==> src/rtl/itch_pkg.sv <==
// Shared ITCH message-type codes, frame lengths and FSM state encoding
// for the transmit-side serializer.
package itch_pkg;

    localparam logic [7:0] MSG_ADD    = 8'h41;
    localparam logic [7:0] MSG_DEL    = 8'h44;
    localparam logic [7:0] MSG_EXEC   = 8'h45;
    localparam logic [7:0] MSG_CANCEL = 8'h58;

    localparam int LEN_ADD    = 36;
    localparam int LEN_DEL    = 19;
    localparam int LEN_EXEC   = 31;
    localparam int LEN_CANCEL = 23;

    localparam int ITCH_MAX_LEN = 36;

    typedef enum logic [1:0] {
        ST_IDLE = 2'd0,
        ST_SEND = 2'd1,
        ST_GAP  = 2'd2
    } ser_state_e;

    // Zero marks an unsupported type; every supported frame is longer than one byte.
    function automatic logic [7:0] msg_len(input logic [7:0] msg_type);
        case (msg_type)
            MSG_ADD:    return 8'(LEN_ADD);
            MSG_DEL:    return 8'(LEN_DEL);
            MSG_EXEC:   return 8'(LEN_EXEC);
            MSG_CANCEL: return 8'(LEN_CANCEL);
            default:    return 8'd0;
        endcase
    endfunction

endpackage

==> src/rtl/itch_frame_pack.sv <==
// Combinational packer: field bundle -> left-justified big-endian frame
// (byte 0 in the top bits) plus its byte length.
module itch_frame_pack
    import itch_pkg::*;
#(
    parameter int MAX_LEN = ITCH_MAX_LEN
) (
    input  logic [7:0]           msg_type,
    input  logic [15:0]          stock_locate,
    input  logic [15:0]          tracking_no,
    input  logic [47:0]          timestamp,
    input  logic [63:0]          order_ref_no,
    input  logic [31:0]          shares,
    input  logic [7:0]           buy_sell,
    input  logic [63:0]          stock,
    input  logic [31:0]          price,
    input  logic [63:0]          match_no,
    output logic [MAX_LEN*8-1:0] frame,
    output logic [7:0]           len
);

    localparam int FW = MAX_LEN * 8;

    logic [LEN_DEL*8-1:0]    hdr_bits;
    logic [LEN_ADD*8-1:0]    add_bits;
    logic [LEN_EXEC*8-1:0]   exec_bits;
    logic [LEN_CANCEL*8-1:0] cancel_bits;

    assign hdr_bits    = {msg_type, stock_locate, tracking_no, timestamp, order_ref_no};
    assign add_bits    = {hdr_bits, buy_sell, shares, stock, price};
    assign exec_bits   = {hdr_bits, shares, match_no};
    assign cancel_bits = {hdr_bits, shares};

    always_comb begin
        len   = msg_len(msg_type);
        frame = '0;
        case (msg_type)
            MSG_ADD:    frame = FW'(add_bits)    << (FW - LEN_ADD * 8);
            MSG_EXEC:   frame = FW'(exec_bits)   << (FW - LEN_EXEC * 8);
            MSG_CANCEL: frame = FW'(cancel_bits) << (FW - LEN_CANCEL * 8);
            MSG_DEL:    frame = FW'(hdr_bits)    << (FW - LEN_DEL * 8);
            default:    frame = '0;
        endcase
    end

endmodule

==> src/rtl/itch_msg_serializer.sv <==
// ITCH transmit serializer: accepts one field bundle per handshake and
// streams it big-endian, one byte per beat, with start/end markers.
//
// state | meaning
// IDLE  | in_ready high, waiting for a bundle
// SEND  | presenting buffer top byte, shifting on each taken byte
// GAP   | enforced idle cycles after end_msg before the next accept
module itch_msg_serializer
    import itch_pkg::*;
#(
    parameter int MAX_LEN    = ITCH_MAX_LEN,
    parameter int GAP_CYCLES = 1
) (
    input  logic        clk,
    input  logic        rst_n,
    input  logic        in_valid,
    output logic        in_ready,
    input  logic [7:0]  msg_type,
    input  logic [15:0] stock_locate,
    input  logic [15:0] tracking_no,
    input  logic [47:0] timestamp,
    input  logic [63:0] order_ref_no,
    input  logic [31:0] shares,
    input  logic [7:0]  buy_sell,
    input  logic [63:0] stock,
    input  logic [31:0] price,
    input  logic [63:0] match_no,
    output logic [7:0]  message,
    output logic        valid,
    output logic        start_msg,
    output logic        end_msg,
    input  logic        out_ready,
    output logic        unsupported,
    output logic [31:0] msg_count
);

    localparam int FW    = MAX_LEN * 8;
    localparam int GAP_W = (GAP_CYCLES > 1) ? $clog2(GAP_CYCLES) : 1;

    ser_state_e       state_q;
    logic [FW-1:0]    frame;
    logic [FW-1:0]    shift_q;
    logic [7:0]       frame_len;
    logic [7:0]       len_q;
    logic [7:0]       idx_q;
    logic [GAP_W-1:0] gap_cnt_q;
    logic             last_byte;

    itch_frame_pack #(.MAX_LEN(MAX_LEN)) u_pack (
        .msg_type     (msg_type),
        .stock_locate (stock_locate),
        .tracking_no  (tracking_no),
        .timestamp    (timestamp),
        .order_ref_no (order_ref_no),
        .shares       (shares),
        .buy_sell     (buy_sell),
        .stock        (stock),
        .price        (price),
        .match_no     (match_no),
        .frame        (frame),
        .len          (frame_len)
    );

    // Byte on the wire is always the buffer top; it drains to zero as the frame shifts out.
    assign message   = shift_q[FW-1 -: 8];
    assign last_byte = (idx_q == len_q - 8'd1);

    always_ff @(posedge clk or negedge rst_n) begin
        if (!rst_n) begin
            state_q     <= ST_IDLE;
            shift_q     <= '0;
            len_q       <= 8'd0;
            idx_q       <= 8'd0;
            gap_cnt_q   <= '0;
            in_ready    <= 1'b0;
            valid       <= 1'b0;
            start_msg   <= 1'b0;
            end_msg     <= 1'b0;
            unsupported <= 1'b0;
            msg_count   <= 32'd0;
        end else begin
            unsupported <= 1'b0;
            case (state_q)
                ST_IDLE: begin
                    in_ready <= 1'b1;
                    if (in_valid && in_ready) begin
                        if (frame_len != 8'd0) begin
                            shift_q   <= frame;
                            len_q     <= frame_len;
                            idx_q     <= 8'd0;
                            state_q   <= ST_SEND;
                            in_ready  <= 1'b0;
                            valid     <= 1'b1;
                            start_msg <= 1'b1;
                            end_msg   <= 1'b0;
                        end else begin
                            unsupported <= 1'b1;
                        end
                    end
                end
                ST_SEND: begin
                    if (out_ready) begin
                        shift_q   <= shift_q << 8;
                        start_msg <= 1'b0;
                        if (last_byte) begin
                            msg_count <= msg_count + 32'd1;
                            valid     <= 1'b0;
                            end_msg   <= 1'b0;
                            idx_q     <= 8'd0;
                            if (GAP_CYCLES == 0) begin
                                state_q  <= ST_IDLE;
                                in_ready <= 1'b1;
                            end else begin
                                state_q   <= ST_GAP;
                                gap_cnt_q <= GAP_W'(GAP_CYCLES - 1);
                            end
                        end else begin
                            idx_q   <= idx_q + 8'd1;
                            end_msg <= (idx_q + 8'd2 == len_q);
                        end
                    end
                end
                ST_GAP: begin
                    if (gap_cnt_q == '0) begin
                        state_q  <= ST_IDLE;
                        in_ready <= 1'b1;
                    end else begin
                        gap_cnt_q <= gap_cnt_q - 1'b1;
                    end
                end
                default: begin
                    state_q  <= ST_IDLE;
                    in_ready <= 1'b0;
                    valid    <= 1'b0;
                end
            endcase
        end
    end

endmodule

==> config.mk <==
export PLATFORM = ihp-sg13g2
export DESIGN_NAME = itch_msg_serializer
export DESIGN_NICKNAME = d
export VERILOG_FILES = /design/src/rtl/itch_pkg.sv /design/src/rtl/itch_frame_pack.sv /design/src/rtl/itch_msg_serializer.sv
export SDC_FILE = /design/constraint.sdc
export NUM_CORES = 1
export LEC_CHECK = 0
export BUFFER_PORTS_ARGS = -buffer_cell sg13g2_buf_2
export CORE_MARGIN = 20
export CORE_UTILIZATION = 50
export DETAILED_ROUTE_END_ITERATION = 12
export PLACE_DENSITY = 0.79
export SETUP_SLACK_MARGIN = 0.2
export SYNTH_ARGS = -nofsm -noshare
export SYNTH_HDL_FRONTEND = slang
export SYNTH_SLANG_ARGS = --single-unit
==> constraint.sdc <==
create_clock -name clk -period 1.7 [get_ports clk]
set_clock_uncertainty 0.2 [all_clocks]
set_input_delay 0.17 -clock clk [delete_from_list [all_inputs] [get_ports clk]]
set_output_delay 0.17 -clock clk [all_outputs]
set_load 0.05 [all_outputs]
==> ihp-sg13g2_excerpts/config.mk <==
# Some lines of ihp-sg13g2/config.mk
# The design's config.mk overrides what is set with ?=.
export DONT_USE_CELLS += \
sg13g2_lgcp_1 \
sg13g2_sighold \
sg13g2_slgcp_1 \
sg13g2_dfrbp_2
export IO_PLACER_V ?= Metal2
export IO_PLACER_H ?= Metal3
export CORE_MARGIN ?= 17.5
export PLACE_DENSITY ?= 0.65
export MIN_ROUTING_LAYER    ?= Metal2
export MAX_ROUTING_LAYER    ?= Metal5
==> ihp-sg13g2_excerpts/tech.lef <==
# Some lines of ihp-sg13g2/lef/sg13g2_tech.lef
LAYER Metal2
  TYPE ROUTING ;
  DIRECTION VERTICAL ;
  PITCH 0.48 ;
  WIDTH 0.20 ;
END Metal2
LAYER Metal3
  TYPE ROUTING ;
  DIRECTION HORIZONTAL ;
  PITCH 0.42 ;
  WIDTH 0.20 ;
END Metal3
LAYER Metal4
  TYPE ROUTING ;
  DIRECTION VERTICAL ;
  PITCH 0.48 ;
  WIDTH 0.20 ;
END Metal4
LAYER Metal5
  TYPE ROUTING ;
  DIRECTION HORIZONTAL ;
  PITCH 0.42 ;
  WIDTH 0.20 ;
END Metal5
# Some lines of ihp-sg13g2/lef/sg13g2_stdcell.lef
SITE CoreSite
  CLASS CORE ;
  SIZE 0.48 BY 3.78 ;
END CoreSite
==> ihp-sg13g2_excerpts/setRC.tcl <==
# Some lines of ihp-sg13g2/setRC.tcl
# Resistance in kohm and capacitance in pF, per um of wire. Final timing uses extracted values instead.
set_layer_rc -layer Metal2 -resistance 2.53519E-03 -capacitance 1.69121E-04
set_layer_rc -layer Metal3 -resistance 1.54329E-03 -capacitance 1.82832E-04
set_layer_rc -layer Metal4 -resistance 6.31424E-04 -capacitance 1.66454E-04
set_layer_rc -layer Metal5 -resistance 6.84051E-04 -capacitance 8.57431E-05
set_wire_rc -signal -resistance 2.07259E-03 -capacitance 1.73072E-04
set_wire_rc -clock -resistance 2.48603E-03 -capacitance 1.44812E-04
==> ihp-sg13g2_excerpts/cells.lib <==
/* Parts of the Liberty data used for synthesis and timing (excerpt, values as in the source).
   Cells: for some kinds of gate, the type with the most total area after synthesis of the first
   run. It also covers part of the worst setup path after synthesis of the first run. Some of that
   path's arcs have their delay table, with only the index points near the path's slews and loads.
   Where several tables fit an arc's edges, the slowest sets its delay; tables that set no delay on
   this path are left out. Everything else is left out. */
/* ihp-sg13g2/lib/sg13g2_stdcell_typ_1p20V_25C.lib */
library (sg13g2_stdcell_typ_1p20V_25C) {
  delay_model : table_lookup;
  capacitive_load_unit (1,pf);
  leakage_power_unit : "1pW";
  time_unit : "1ns";
  voltage_unit : "1V";
  nom_temperature : 25;
  nom_voltage : 1.2;
  operating_conditions (sg13g2_stdcell_typ_1p20V_25C) {
    process : 1;
    temperature : 25;
    voltage : 1.2;
  }
  lu_table_template (TIMING_DELAY_7x7ds1) {
    variable_1 : input_net_transition;
    variable_2 : total_output_net_capacitance;
  }
  cell (sg13g2_a22oi_1) {
    area : 10.8486;
    cell_leakage_power : 138.865;
    pin (Y) {
      direction : "output";
      function : "!((A1*A2)+(B1*B2))";
    }
    pin (A1) {
      direction : "input";
      capacitance : 0.00310361;
      rise_capacitance : 0.00308057;
      fall_capacitance : 0.00312665;
    }
    pin (A2) {
      direction : "input";
      capacitance : 0.00309569;
      rise_capacitance : 0.00314706;
      fall_capacitance : 0.00304433;
    }
    pin (B1) {
      direction : "input";
      capacitance : 0.00303787;
      rise_capacitance : 0.00317505;
      fall_capacitance : 0.0029007;
    }
    pin (B2) {
      direction : "input";
      capacitance : 0.00301539;
      rise_capacitance : 0.00307879;
      fall_capacitance : 0.002952;
    }
  }
  cell (sg13g2_and3_2) {
    area : 12.7008;
    pin (X) {
      direction : "output";
      function : "(A*B*C)";
      timing () {
        related_pin : "C";
        timing_sense : positive_unate;
        timing_type : combinational;
        cell_rise (TIMING_DELAY_7x7ds1) {
          index_1 ("0.0186, 0.0966, 0.174");
          index_2 ("0.001, 0.0468");
          values ( \
            "0.125011, 0.213921", \
            "0.155033, 0.24422", \
            "0.177916, 0.268346" \
          );
        }
      }
    }
    pin (A) {
      direction : "input";
      capacitance : 0.00255446;
      rise_capacitance : 0.00255073;
      fall_capacitance : 0.00255819;
    }
    pin (B) {
      direction : "input";
      capacitance : 0.00252396;
      rise_capacitance : 0.00257083;
      fall_capacitance : 0.00247709;
    }
    pin (C) {
      direction : "input";
      capacitance : 0.00252784;
      rise_capacitance : 0.00258596;
      fall_capacitance : 0.00246972;
    }
  }
  cell (sg13g2_buf_8) {
    area : 23.5872;
    pin (X) {
      direction : "output";
      function : "A";
      timing () {
        related_pin : "A";
        timing_sense : positive_unate;
        timing_type : combinational;
        cell_rise (TIMING_DELAY_7x7ds1) {
          index_1 ("0.0186, 0.0966");
          index_2 ("0.001, 0.1872");
          values ( \
            "0.0558704, 0.128711", \
            "0.0936785, 0.167695" \
          );
        }
      }
    }
    pin (A) {
      direction : "input";
      capacitance : 0.00856578;
      rise_capacitance : 0.00870885;
      fall_capacitance : 0.00842272;
    }
  }
  cell (sg13g2_dfrbpq_1) {
    area : 48.9888;
    cell_leakage_power : 510.516;
    pin (Q) {
      direction : "output";
      function : "IQ";
    }
    pin (CLK) {
      direction : "input";
      capacitance : 0.00276968;
      rise_capacitance : 0.00296935;
      fall_capacitance : 0.00253673;
    }
    pin (D) {
      direction : "input";
      capacitance : 0.00141962;
      rise_capacitance : 0.00140953;
      fall_capacitance : 0.00142972;
    }
    pin (RESET_B) {
      direction : "input";
      capacitance : 0.00508666;
      rise_capacitance : 0.00509659;
      fall_capacitance : 0.00507838;
    }
    ff (IQ,IQN) {
      clear : "RESET_B'";
      clocked_on : "CLK";
      next_state : "D";
    }
  }
  cell (sg13g2_nand4_1) {
    area : 10.8864;
    pin (Y) {
      direction : "output";
      function : "!(A*B*C*D)";
      timing () {
        related_pin : "C";
        timing_sense : negative_unate;
        timing_type : combinational;
        cell_fall (TIMING_DELAY_7x7ds1) {
          index_1 ("0.0186, 0.0966, 0.174");
          index_2 ("0.001, 0.0234");
          values ( \
            "0.0791897, 0.257114", \
            "0.10484, 0.287102", \
            "0.122763, 0.31317" \
          );
        }
      }
    }
    pin (A) {
      direction : "input";
      capacitance : 0.00287103;
      rise_capacitance : 0.00290247;
      fall_capacitance : 0.00283958;
    }
    pin (B) {
      direction : "input";
      capacitance : 0.00301034;
      rise_capacitance : 0.00310698;
      fall_capacitance : 0.00291369;
    }
    pin (C) {
      direction : "input";
      capacitance : 0.00302907;
      rise_capacitance : 0.00313842;
      fall_capacitance : 0.00291972;
    }
    pin (D) {
      direction : "input";
      capacitance : 0.00299934;
      rise_capacitance : 0.00312127;
      fall_capacitance : 0.00287742;
    }
  }
  cell (sg13g2_o21ai_1) {
    area : 9.072;
    cell_leakage_power : 126.64;
    pin (Y) {
      direction : "output";
      function : "!((A1+A2)*B1)";
    }
    pin (A1) {
      direction : "input";
      capacitance : 0.00337155;
      rise_capacitance : 0.00346418;
      fall_capacitance : 0.00327892;
    }
    pin (A2) {
      direction : "input";
      capacitance : 0.0033406;
      rise_capacitance : 0.00352754;
      fall_capacitance : 0.00315366;
    }
    pin (B1) {
      direction : "input";
      capacitance : 0.00320963;
      rise_capacitance : 0.00329962;
      fall_capacitance : 0.00311964;
    }
  }
  cell (sg13g2_or4_2) {
    area : 16.3296;
    pin (X) {
      direction : "output";
      function : "(A+B+C+D)";
      timing () {
        related_pin : "D";
        timing_sense : positive_unate;
        timing_type : combinational;
        cell_fall (TIMING_DELAY_7x7ds1) {
          index_1 ("0.0186, 0.0966, 0.174, 0.3294");
          index_2 ("0.001, 0.0468");
          values ( \
            "0.18682, 0.292203", \
            "0.212708, 0.317836", \
            "0.239482, 0.344936", \
            "0.286299, 0.392996" \
          );
        }
      }
    }
    pin (A) {
      direction : "input";
      capacitance : 0.00256792;
      rise_capacitance : 0.0025786;
      fall_capacitance : 0.00255723;
    }
    pin (B) {
      direction : "input";
      capacitance : 0.00249513;
      rise_capacitance : 0.00252724;
      fall_capacitance : 0.00246302;
    }
    pin (C) {
      direction : "input";
      capacitance : 0.0024635;
      rise_capacitance : 0.00251222;
      fall_capacitance : 0.00241478;
    }
    pin (D) {
      direction : "input";
      capacitance : 0.00237806;
      rise_capacitance : 0.00248319;
      fall_capacitance : 0.00227294;
    }
  }
  cell (sg13g2_xnor2_1) {
    area : 14.5152;
    pin (Y) {
      direction : "output";
      function : "!(A^B)";
      timing () {
        related_pin : "B";
        timing_sense : positive_unate;
        timing_type : combinational;
        when : "A";
        cell_rise (TIMING_DELAY_7x7ds1) {
          index_1 ("0.0186, 0.0966, 0.174");
          index_2 ("0.001, 0.0234");
          values ( \
            "0.0680719, 0.134896", \
            "0.100331, 0.168662", \
            "0.121679, 0.190904" \
          );
        }
      }
    }
    pin (A) {
      direction : "input";
      capacitance : 0.00562179;
      rise_capacitance : 0.00565498;
      fall_capacitance : 0.0055886;
    }
    pin (B) {
      direction : "input";
      capacitance : 0.00508831;
      rise_capacitance : 0.00510961;
      fall_capacitance : 0.00506701;
    }
  }
}
# Cells and area after synthesis of the first run, for the excerpt's cell types
# synth_cells_by_type
lib_cell	count	area_um2
dfrbpq_1	339	16607.2
a22oi_1	253	2744.7
o21ai_1	262	2376.9
xnor2_1	29	420.9
nand4_1	17	185.1
buf_8	2	47.2
or4_2	1	16.3
and3_2	1	12.7
types not in the excerpt (27)	984	8380.7
all cells	1888	30791.7

# Cell delays on the worst setup path before layout of the first run
# OpenSTA, ideal clock, no wires.
# synth_launch
path_kind	register -> register
launch_clock_arrival_ns	0.0000
# synth_path_arcs
lib_cell	arc	edges	input_transition_ns	fanout	load_cap_pF	cell_delay_ns	out_arrival_ns
dfrbpq_1	CLK -> Q	rise -> rise	0.0000	4	0.0613	0.3179	0.3179
and4_1	C -> X	rise -> rise	0.2550	1	0.0087	0.2330	0.5509
buf_8	A -> X	rise -> rise	0.0652	4	0.0119	0.0828	0.6336
and3_2	C -> X	rise -> rise	0.0218	3	0.0088	0.1414	0.7750
nand4_1	C -> Y	rise -> fall	0.0528	2	0.0076	0.1436	0.9186
or4_2	D -> X	fall -> fall	0.1515	1	0.0036	0.2376	1.1562
buf_4	A -> X	fall -> fall	0.0538	5	0.0287	0.0987	1.2548
buf_16	A -> X	fall -> fall	0.0375	10	0.0370	0.0785	1.3334
nor4_1	C -> Y	fall -> rise	0.0235	1	0.0051	0.1481	1.4815
xnor2_1	B -> Y	rise -> rise	0.1517	1	0.0014	0.1168	1.5983
# synth_capture
t_arrival_ns	1.5983
required_ns	1.3695
setup_slack_ns	-0.2288

==> results.cfg, run 1 <==
[sta]
hold_violations = 0
tightest_slew_ps = 289
period_minus_slack_ps = 1750
setup_slack_ps = -49.5
setup-violations-final = 10
grt_setup_unrepaired = true
fmax_mhz = 572
finalMaxSlewViolations = 0
fin_tns_setup_ps = -169
drv_fanout = 0
finalCritPeriodShare = 1.03
slew-limit-headroom = 0.885
hold_slack_ps = 24.1

[place]
port_buffers = 400
dp_hpwl_mm = 63.9
dp_slack_ps = -115
dp_cells = 2499
place_congestion = 0.632

[cells_and_area]
regArea_um2 = 16600
layout-drive-gt1-share = 0.351
layout_common_cells = buf_2 (478), dfrbpq_1 (330), dlygate4sd3_1 (270)
multi_input_area_um2 = 13600
instances_no_fill = 2915
area_delta_synth_final_pct = 62.9
diodes = 0
mostFrequentLayoutCell = buf_2
final_nets = 3267
fillCellCount = 1581

[power_and_ir_drop]
leakage_uw = 1.29
power.total_uw = 25200
power_density_nw_per_um2 = 501
ir_worst_vdd_mv = 12.3

[cts]
clk_pin_slew_ps = 30
tritoncts = done
cts_buffers = 52
cts_sinks = 339
insertion_delay_ps = 320
cts_max_level = 3
cts_root_buffer = buf_8
clockBufferDepth = 3

[floorplanning]
die_area_um2 = 83100
taps = 0
die_w_um = 288
ios = 401
die_y_um = 288
start_util = 0.514
coreArea_um2 = 59900
rows = 64

[route]
drt.antenna.violating_nets = 0
vias_per_cell = 7.38
route.detailed.drc = 0
wl_metal4_mm = 19.8
wirelength_mm = 121
top_layer = Metal5
wl_metal2_mm = 53.9
num_vias = 21500
drtPass1Iterations = 7
drt_iter0_markers = 2761
wl_metal3_mm = 46.5
wl_per_cell_um = 41.4

[worst_setup_path]
worstReg2RegEnd = msg_count[31]
reg2reg_depth = 9
cp-startpoint = msg_count[2]
arrival_ps = 1750
r2r_slack_ps = -50
timing.rr.start = msg_count[2]
path_class = flip-flop to flip-flop
critPathMaxFanout = 6
critical_path.endpoint_type = flip-flop
start_kind = flip-flop
required_ps = 1700

[logic_synthesis]
synth-seq-cells = 339
synth_cell_type_count = 35
avgSynthCellArea_um2 = 16.3
synth_cells = 1888
yosysWarnings = 1
syn-cell-area_um2 = 30800
ys_seq_area_frac = 0.539
syn_nets = 2244

[job]
drv_cap = 0

[worst_hold_path]
hold_depth = 5
hp-class = input pin to flip-flop
worstHoldStart = match_no[52]
hold_end = shift_q[92]

[global_route]
grt-ovfl-total = 0
antenna_found_initial = 0
grt_max_degree = 9
grt_pass1_wl_mm = 154
grt_pass1_vias = 19500
track_usage = 0.160

[run_status]
violations = setup timing
status = complete, but fails checks
-- routing by layer --
layer,track usage,up-vias
Metal1,-,9064
Metal5,0.00127,-
Metal4,0.0350,103
Metal2,0.404,10200
Metal3,0.224,2173
-- kinds of logic after synthesis --
kind of cell	synth area share
compound gates	0.225
simple gates	0.157
flops	0.539
buf+inv	0.0585
xor+xnor	0.0189
mux	0.00177
-- layout make-up --
cell class,count,area share
Clock buffer,58,0.0485
Inverter,30,0.00333
Multi-Input combinational cell,1324,0.270
Sequential cell,339,0.331
Timing Repair Buffer,1164,0.347
-- flip-flops by register name, indices dropped and copies added (netlist names) --
register	cells
len_q	4
idx_q	8
state_q	2
unsupported	1
msg_count	32
in_ready	1
shift_q	288
start_msg	1
end_msg	1
valid	1
-- critical path, cell delays in order, from the launching register on --
cell and delay [ps]:
dfrbpq_2 180, and4_1 170, and3_2 140, nand4_1 130, buf_2 120, or4_2 210
buf_8 110, buf_2 90, nor4_2 150, xor2_1 140
-- power by group --
part           internal [uW]  switching [uW]
Sequential             12100             587
Combinational           2810            2480
Clock                   4560            2580
Total                  19500            5650
-- per-stage QoR --
step / util / cell area (um2)
6_report: 0.838 / 50200
5_1_grt: 0.838 / 50200
4_1_cts: 0.786 / 47100
3_5_place_dp: 0.615 / 36900
3_3_place_gp: 0.615 / 36900
2_1_floorplan: - / 31200
-- cell usage after synthesis (all sizes together) --
cell      n  area [um2]
nand3    27         245
nand3b    3        38.1
mux2      3        54.4
inv      30         165
a21oi   140        1270
o21ai   262        2380
or4       1        16.3
a221oi   33         479
dfrbpq  339       16600
nor3     13         132
xor2     11         160
nand4    17         185
a22oi   253        2740
nor2    151        1100
nor2b    69         626
or3       2        25.4
xnor2    29         421
nand2   230        1670
a21o      4        50.8
and3      2        25.4
buf     195        1630
or2       6        54.4
nor4     14         196
and4      4        58.1
nand2b    7        63.5
and2     43         390
-- how the worst max path moves through the flow --
stage | endpoint | slack [ps]
finish | msg_count[31] | -50
global route | msg_count[31] | -150
CTS | msg_count[27] | -10
detailed placement | msg_count[27] | -110
global placement | msg_count[27] | -130
floorplan | msg_count[20] | -90
-- timing repair --
action / 4_1_cts / 5_1_grt
resized for setup: 319 / 360
hold endpoints to repair: 255 / 0
cloned: 0 / 0
hold buffers: 270 / 0
setup buffers: 45 / 43
endpoints found under the setup margin: 331 / 334
pin swaps: 102 / 148
Note: power is estimated with default switching activity, not from simulation.
==> run 2: changes to the inputs <==
--- a/config.mk
+++ b/config.mk
@@ -8,9 +8,12 @@
 export BUFFER_PORTS_ARGS = -buffer_cell sg13g2_buf_2
 export CORE_MARGIN = 20
 export CORE_UTILIZATION = 50
+export CTS_BUF_LIST = sg13g2_buf_4 sg13g2_buf_8
 export DETAILED_ROUTE_END_ITERATION = 12
+export GPL_TIMING_DRIVEN = 0
 export PLACE_DENSITY = 0.79
 export SETUP_SLACK_MARGIN = 0.2
+export SLEW_MARGIN = 20
 export SYNTH_ARGS = -nofsm -noshare
 export SYNTH_HDL_FRONTEND = slang
 export SYNTH_SLANG_ARGS = --single-unit
==> run 2 against run 1 <==
  * The flow still finishes with violations (setup timing)
  * Critical path type unchanged
  * Worst hold slack got worse by 5.2 ps
  * Non-clock buffer count decreased by 13
  * Cell area decreased by 6.6%
  * Die area unchanged
  * Total power decreased by 11%
  * Routed wire length decreased by 6.7%
  * Sequential share of layout area increased by 2.3 points
  * Largest cell class is now sequential cells
==> results.cfg, run 2 (synthesized netlist as in run 1, its figures left out) <==
[cts]
insertion_delay_ps = 310
cts_max_level = 3
tritoncts = done
clk_pin_slew_ps = 40
cts_sinks = 339
cts_root_buffer = buf_8
cts_buffers = 52
clockBufferDepth = 3

[place]
port_buffers = 399
dp_cells = 2514
place_congestion = 0.626
dp_hpwl_mm = 72.4

[cells_and_area]
top_register = shift_q
diodes = 0
top_regs = shift_q x288, msg_count x32, idx_q x8
layout_common_cells = buf_2 (475), dfrbpq_1 (330), o21ai_1 (262)
layout-drive-gt1-share = 0.289
multi_input_area_um2 = 12800
fillCellCount = 2119
mostFrequentLayoutCell = buf_2
largest_register_ffs = 288
final_nets = 3254
instances_no_fill = 2903
regArea_um2 = 16600
final_core_util = 0.782
area_delta_synth_final_pct = 52.2

[global_route]
use_metal2 = 0.408
track_usage = 0.161
busiest_layer = Metal2
use_metal3 = 0.231
grt_max_degree = 11
grt-ovfl-total = 0
antenna_found_initial = 0
grt_pass1_vias = 19300
grt_pass1_wl_mm = 155
grt_use_metal4 = 0.0253

[route]
num_vias = 20500
drt_iter0_markers = 2142
wirelength_mm = 113
drtPass1Iterations = 5
vias_per_cell = 7.06
drt.antenna.violating_nets = 0
route.detailed.drc = 0
wl_per_cell_um = 38.8

[worst_hold_path]
worstHoldStart = match_no[35]
hold_end = shift_q[75]
hold_depth = 5
hp-class = input pin to flip-flop

[sta]
drv_fanout = 0
grt_setup_unrepaired = true
fmax_mhz = 519
finalMaxSlewViolations = 0
tightest_slew_ps = 362
hold_violations = 0
period_minus_slack_ps = 1930
slew-limit-headroom = 0.856
finalCritPeriodShare = 1.13
setup-violations-final = 195
setup_slack_ps = -226

[power_and_ir_drop]
p_clk_frac = 0.210
p_int_uw = 17300
swShare = 0.226
power_frac_comb = 0.227
ir_worst_vdd_mv = 12.7
power_density_nw_per_um2 = 477
power_switching_uw = 5040
leakage_uw = 1.34
seq_power_share = 0.563

[worst_setup_path]
cp-startpoint = len_q[2]
timing.rr.start = len_q[2]
path_class = flip-flop to flip-flop
start_kind = flip-flop
critPathMaxFanout = 8
r2r_slack_ps = -230
arrival_ps = 1900
reg2reg_depth = 12
critical_path.endpoint_type = flip-flop
required_ps = 1670
worstReg2RegEnd = msg_count[22]

[run_status]
violations = setup timing
status = complete, but fails checks

[job]
drv_cap = 0

[floorplanning]
die_area_um2 = 83100
coreArea_um2 = 59900
die_w_um = 288
die_y_um = 288
taps = 0
start_util = 0.514
ios = 401
rows = 64
==> run 2: changes by cell type in the layout (fill, tap and decap cells not counted), sizes merged <==
| cell | previous run | this run |
|---|---|---|
| dlygate4sd3 | 270 | 234 |
| buf | 952 | 974 |
| inv | 30 | 32 |
==> run 2: layout make-up <==
cell class / count / share of cell area
flip-flops and latches: 339 / 0.355
repair buffers: 956 / 0.273
multi-input cells: 1324 / 0.273
clock buffers: 57 / 0.0287
clock inverters: 2 / 0.000348
inverters: 30 / 0.00364
plain buffers: 195 / 0.0672
==> run 2: worst max-delay path by stage <==
stage,depth (start not counted),slack (ps),end
detailed placement,15,-1090,shift_q[158]
global placement,1,-2970,msg_count[7]
finish,12,-230,msg_count[22]
CTS,11,-240,msg_count[23]
floorplan,9,-90,msg_count[20]
global route,12,-280,msg_count[22]
==> run 2: repair_timing <==
| item | 4_1_cts | 5_1_grt |
|---|---|---|
| hold buffers | 232 | 2 |
| setup buffers | 59 | 35 |
| pin swaps | 186 | 61 |
| endpoints found under the setup margin | 334 | 334 |
| gates resized for setup | 443 | 163 |
| hold endpoints to repair | 225 | 2 |
==> run 2: per-layer routing <==
| metal | wire (um) | part of all wire |
|---|---|---|
| Metal2 | 52700 | 0.47 |
| Metal3 | 45500 | 0.40 |
| Metal4 | 14400 | 0.13 |
| Metal5 | 115 | 0.0010 |
==> run 2: power groups by stage <==
stage	combinational, uW	clock (uW)	sequential, uW
4_1_cts	4330	4510	12500
5_1_grt	5310	4880	12600
3_5_place_dp	2970	0	12600
2_1_floorplan	1740	0	12500
6_report	5070	4690	12600
3_3_place_gp	2620	0	12700
==> run 2: stage by stage <==
step                worst slack, ps  TNS [ps]  hold WS (ps)  cell area [um2]  power [uW]
finish                         -226    -12300          18.9            46900       22300
global route                   -276    -25020          1.11            46900       22800
CTS                            -236     -3160          5.46            45200       21400
detailed placement            -1090   -199730          74.6            36500       15600
global placement              -2970  -1017770          69.2            34800       15400
floorplan                     -92.0      -984          60.5            31200       14200
==> run 2: worst max-delay path, stage by stage (launching register included) <==
cell and delay [ps]:
dfrbpq_1 180, buf_8 80, nor4_2 190, nand3_1 100
a21o_1 140, buf_2 100, or4_2 290, buf_8 100
buf_16 70, buf_16 70, buf_2 70, nor4_2 100
xnor2_1 110
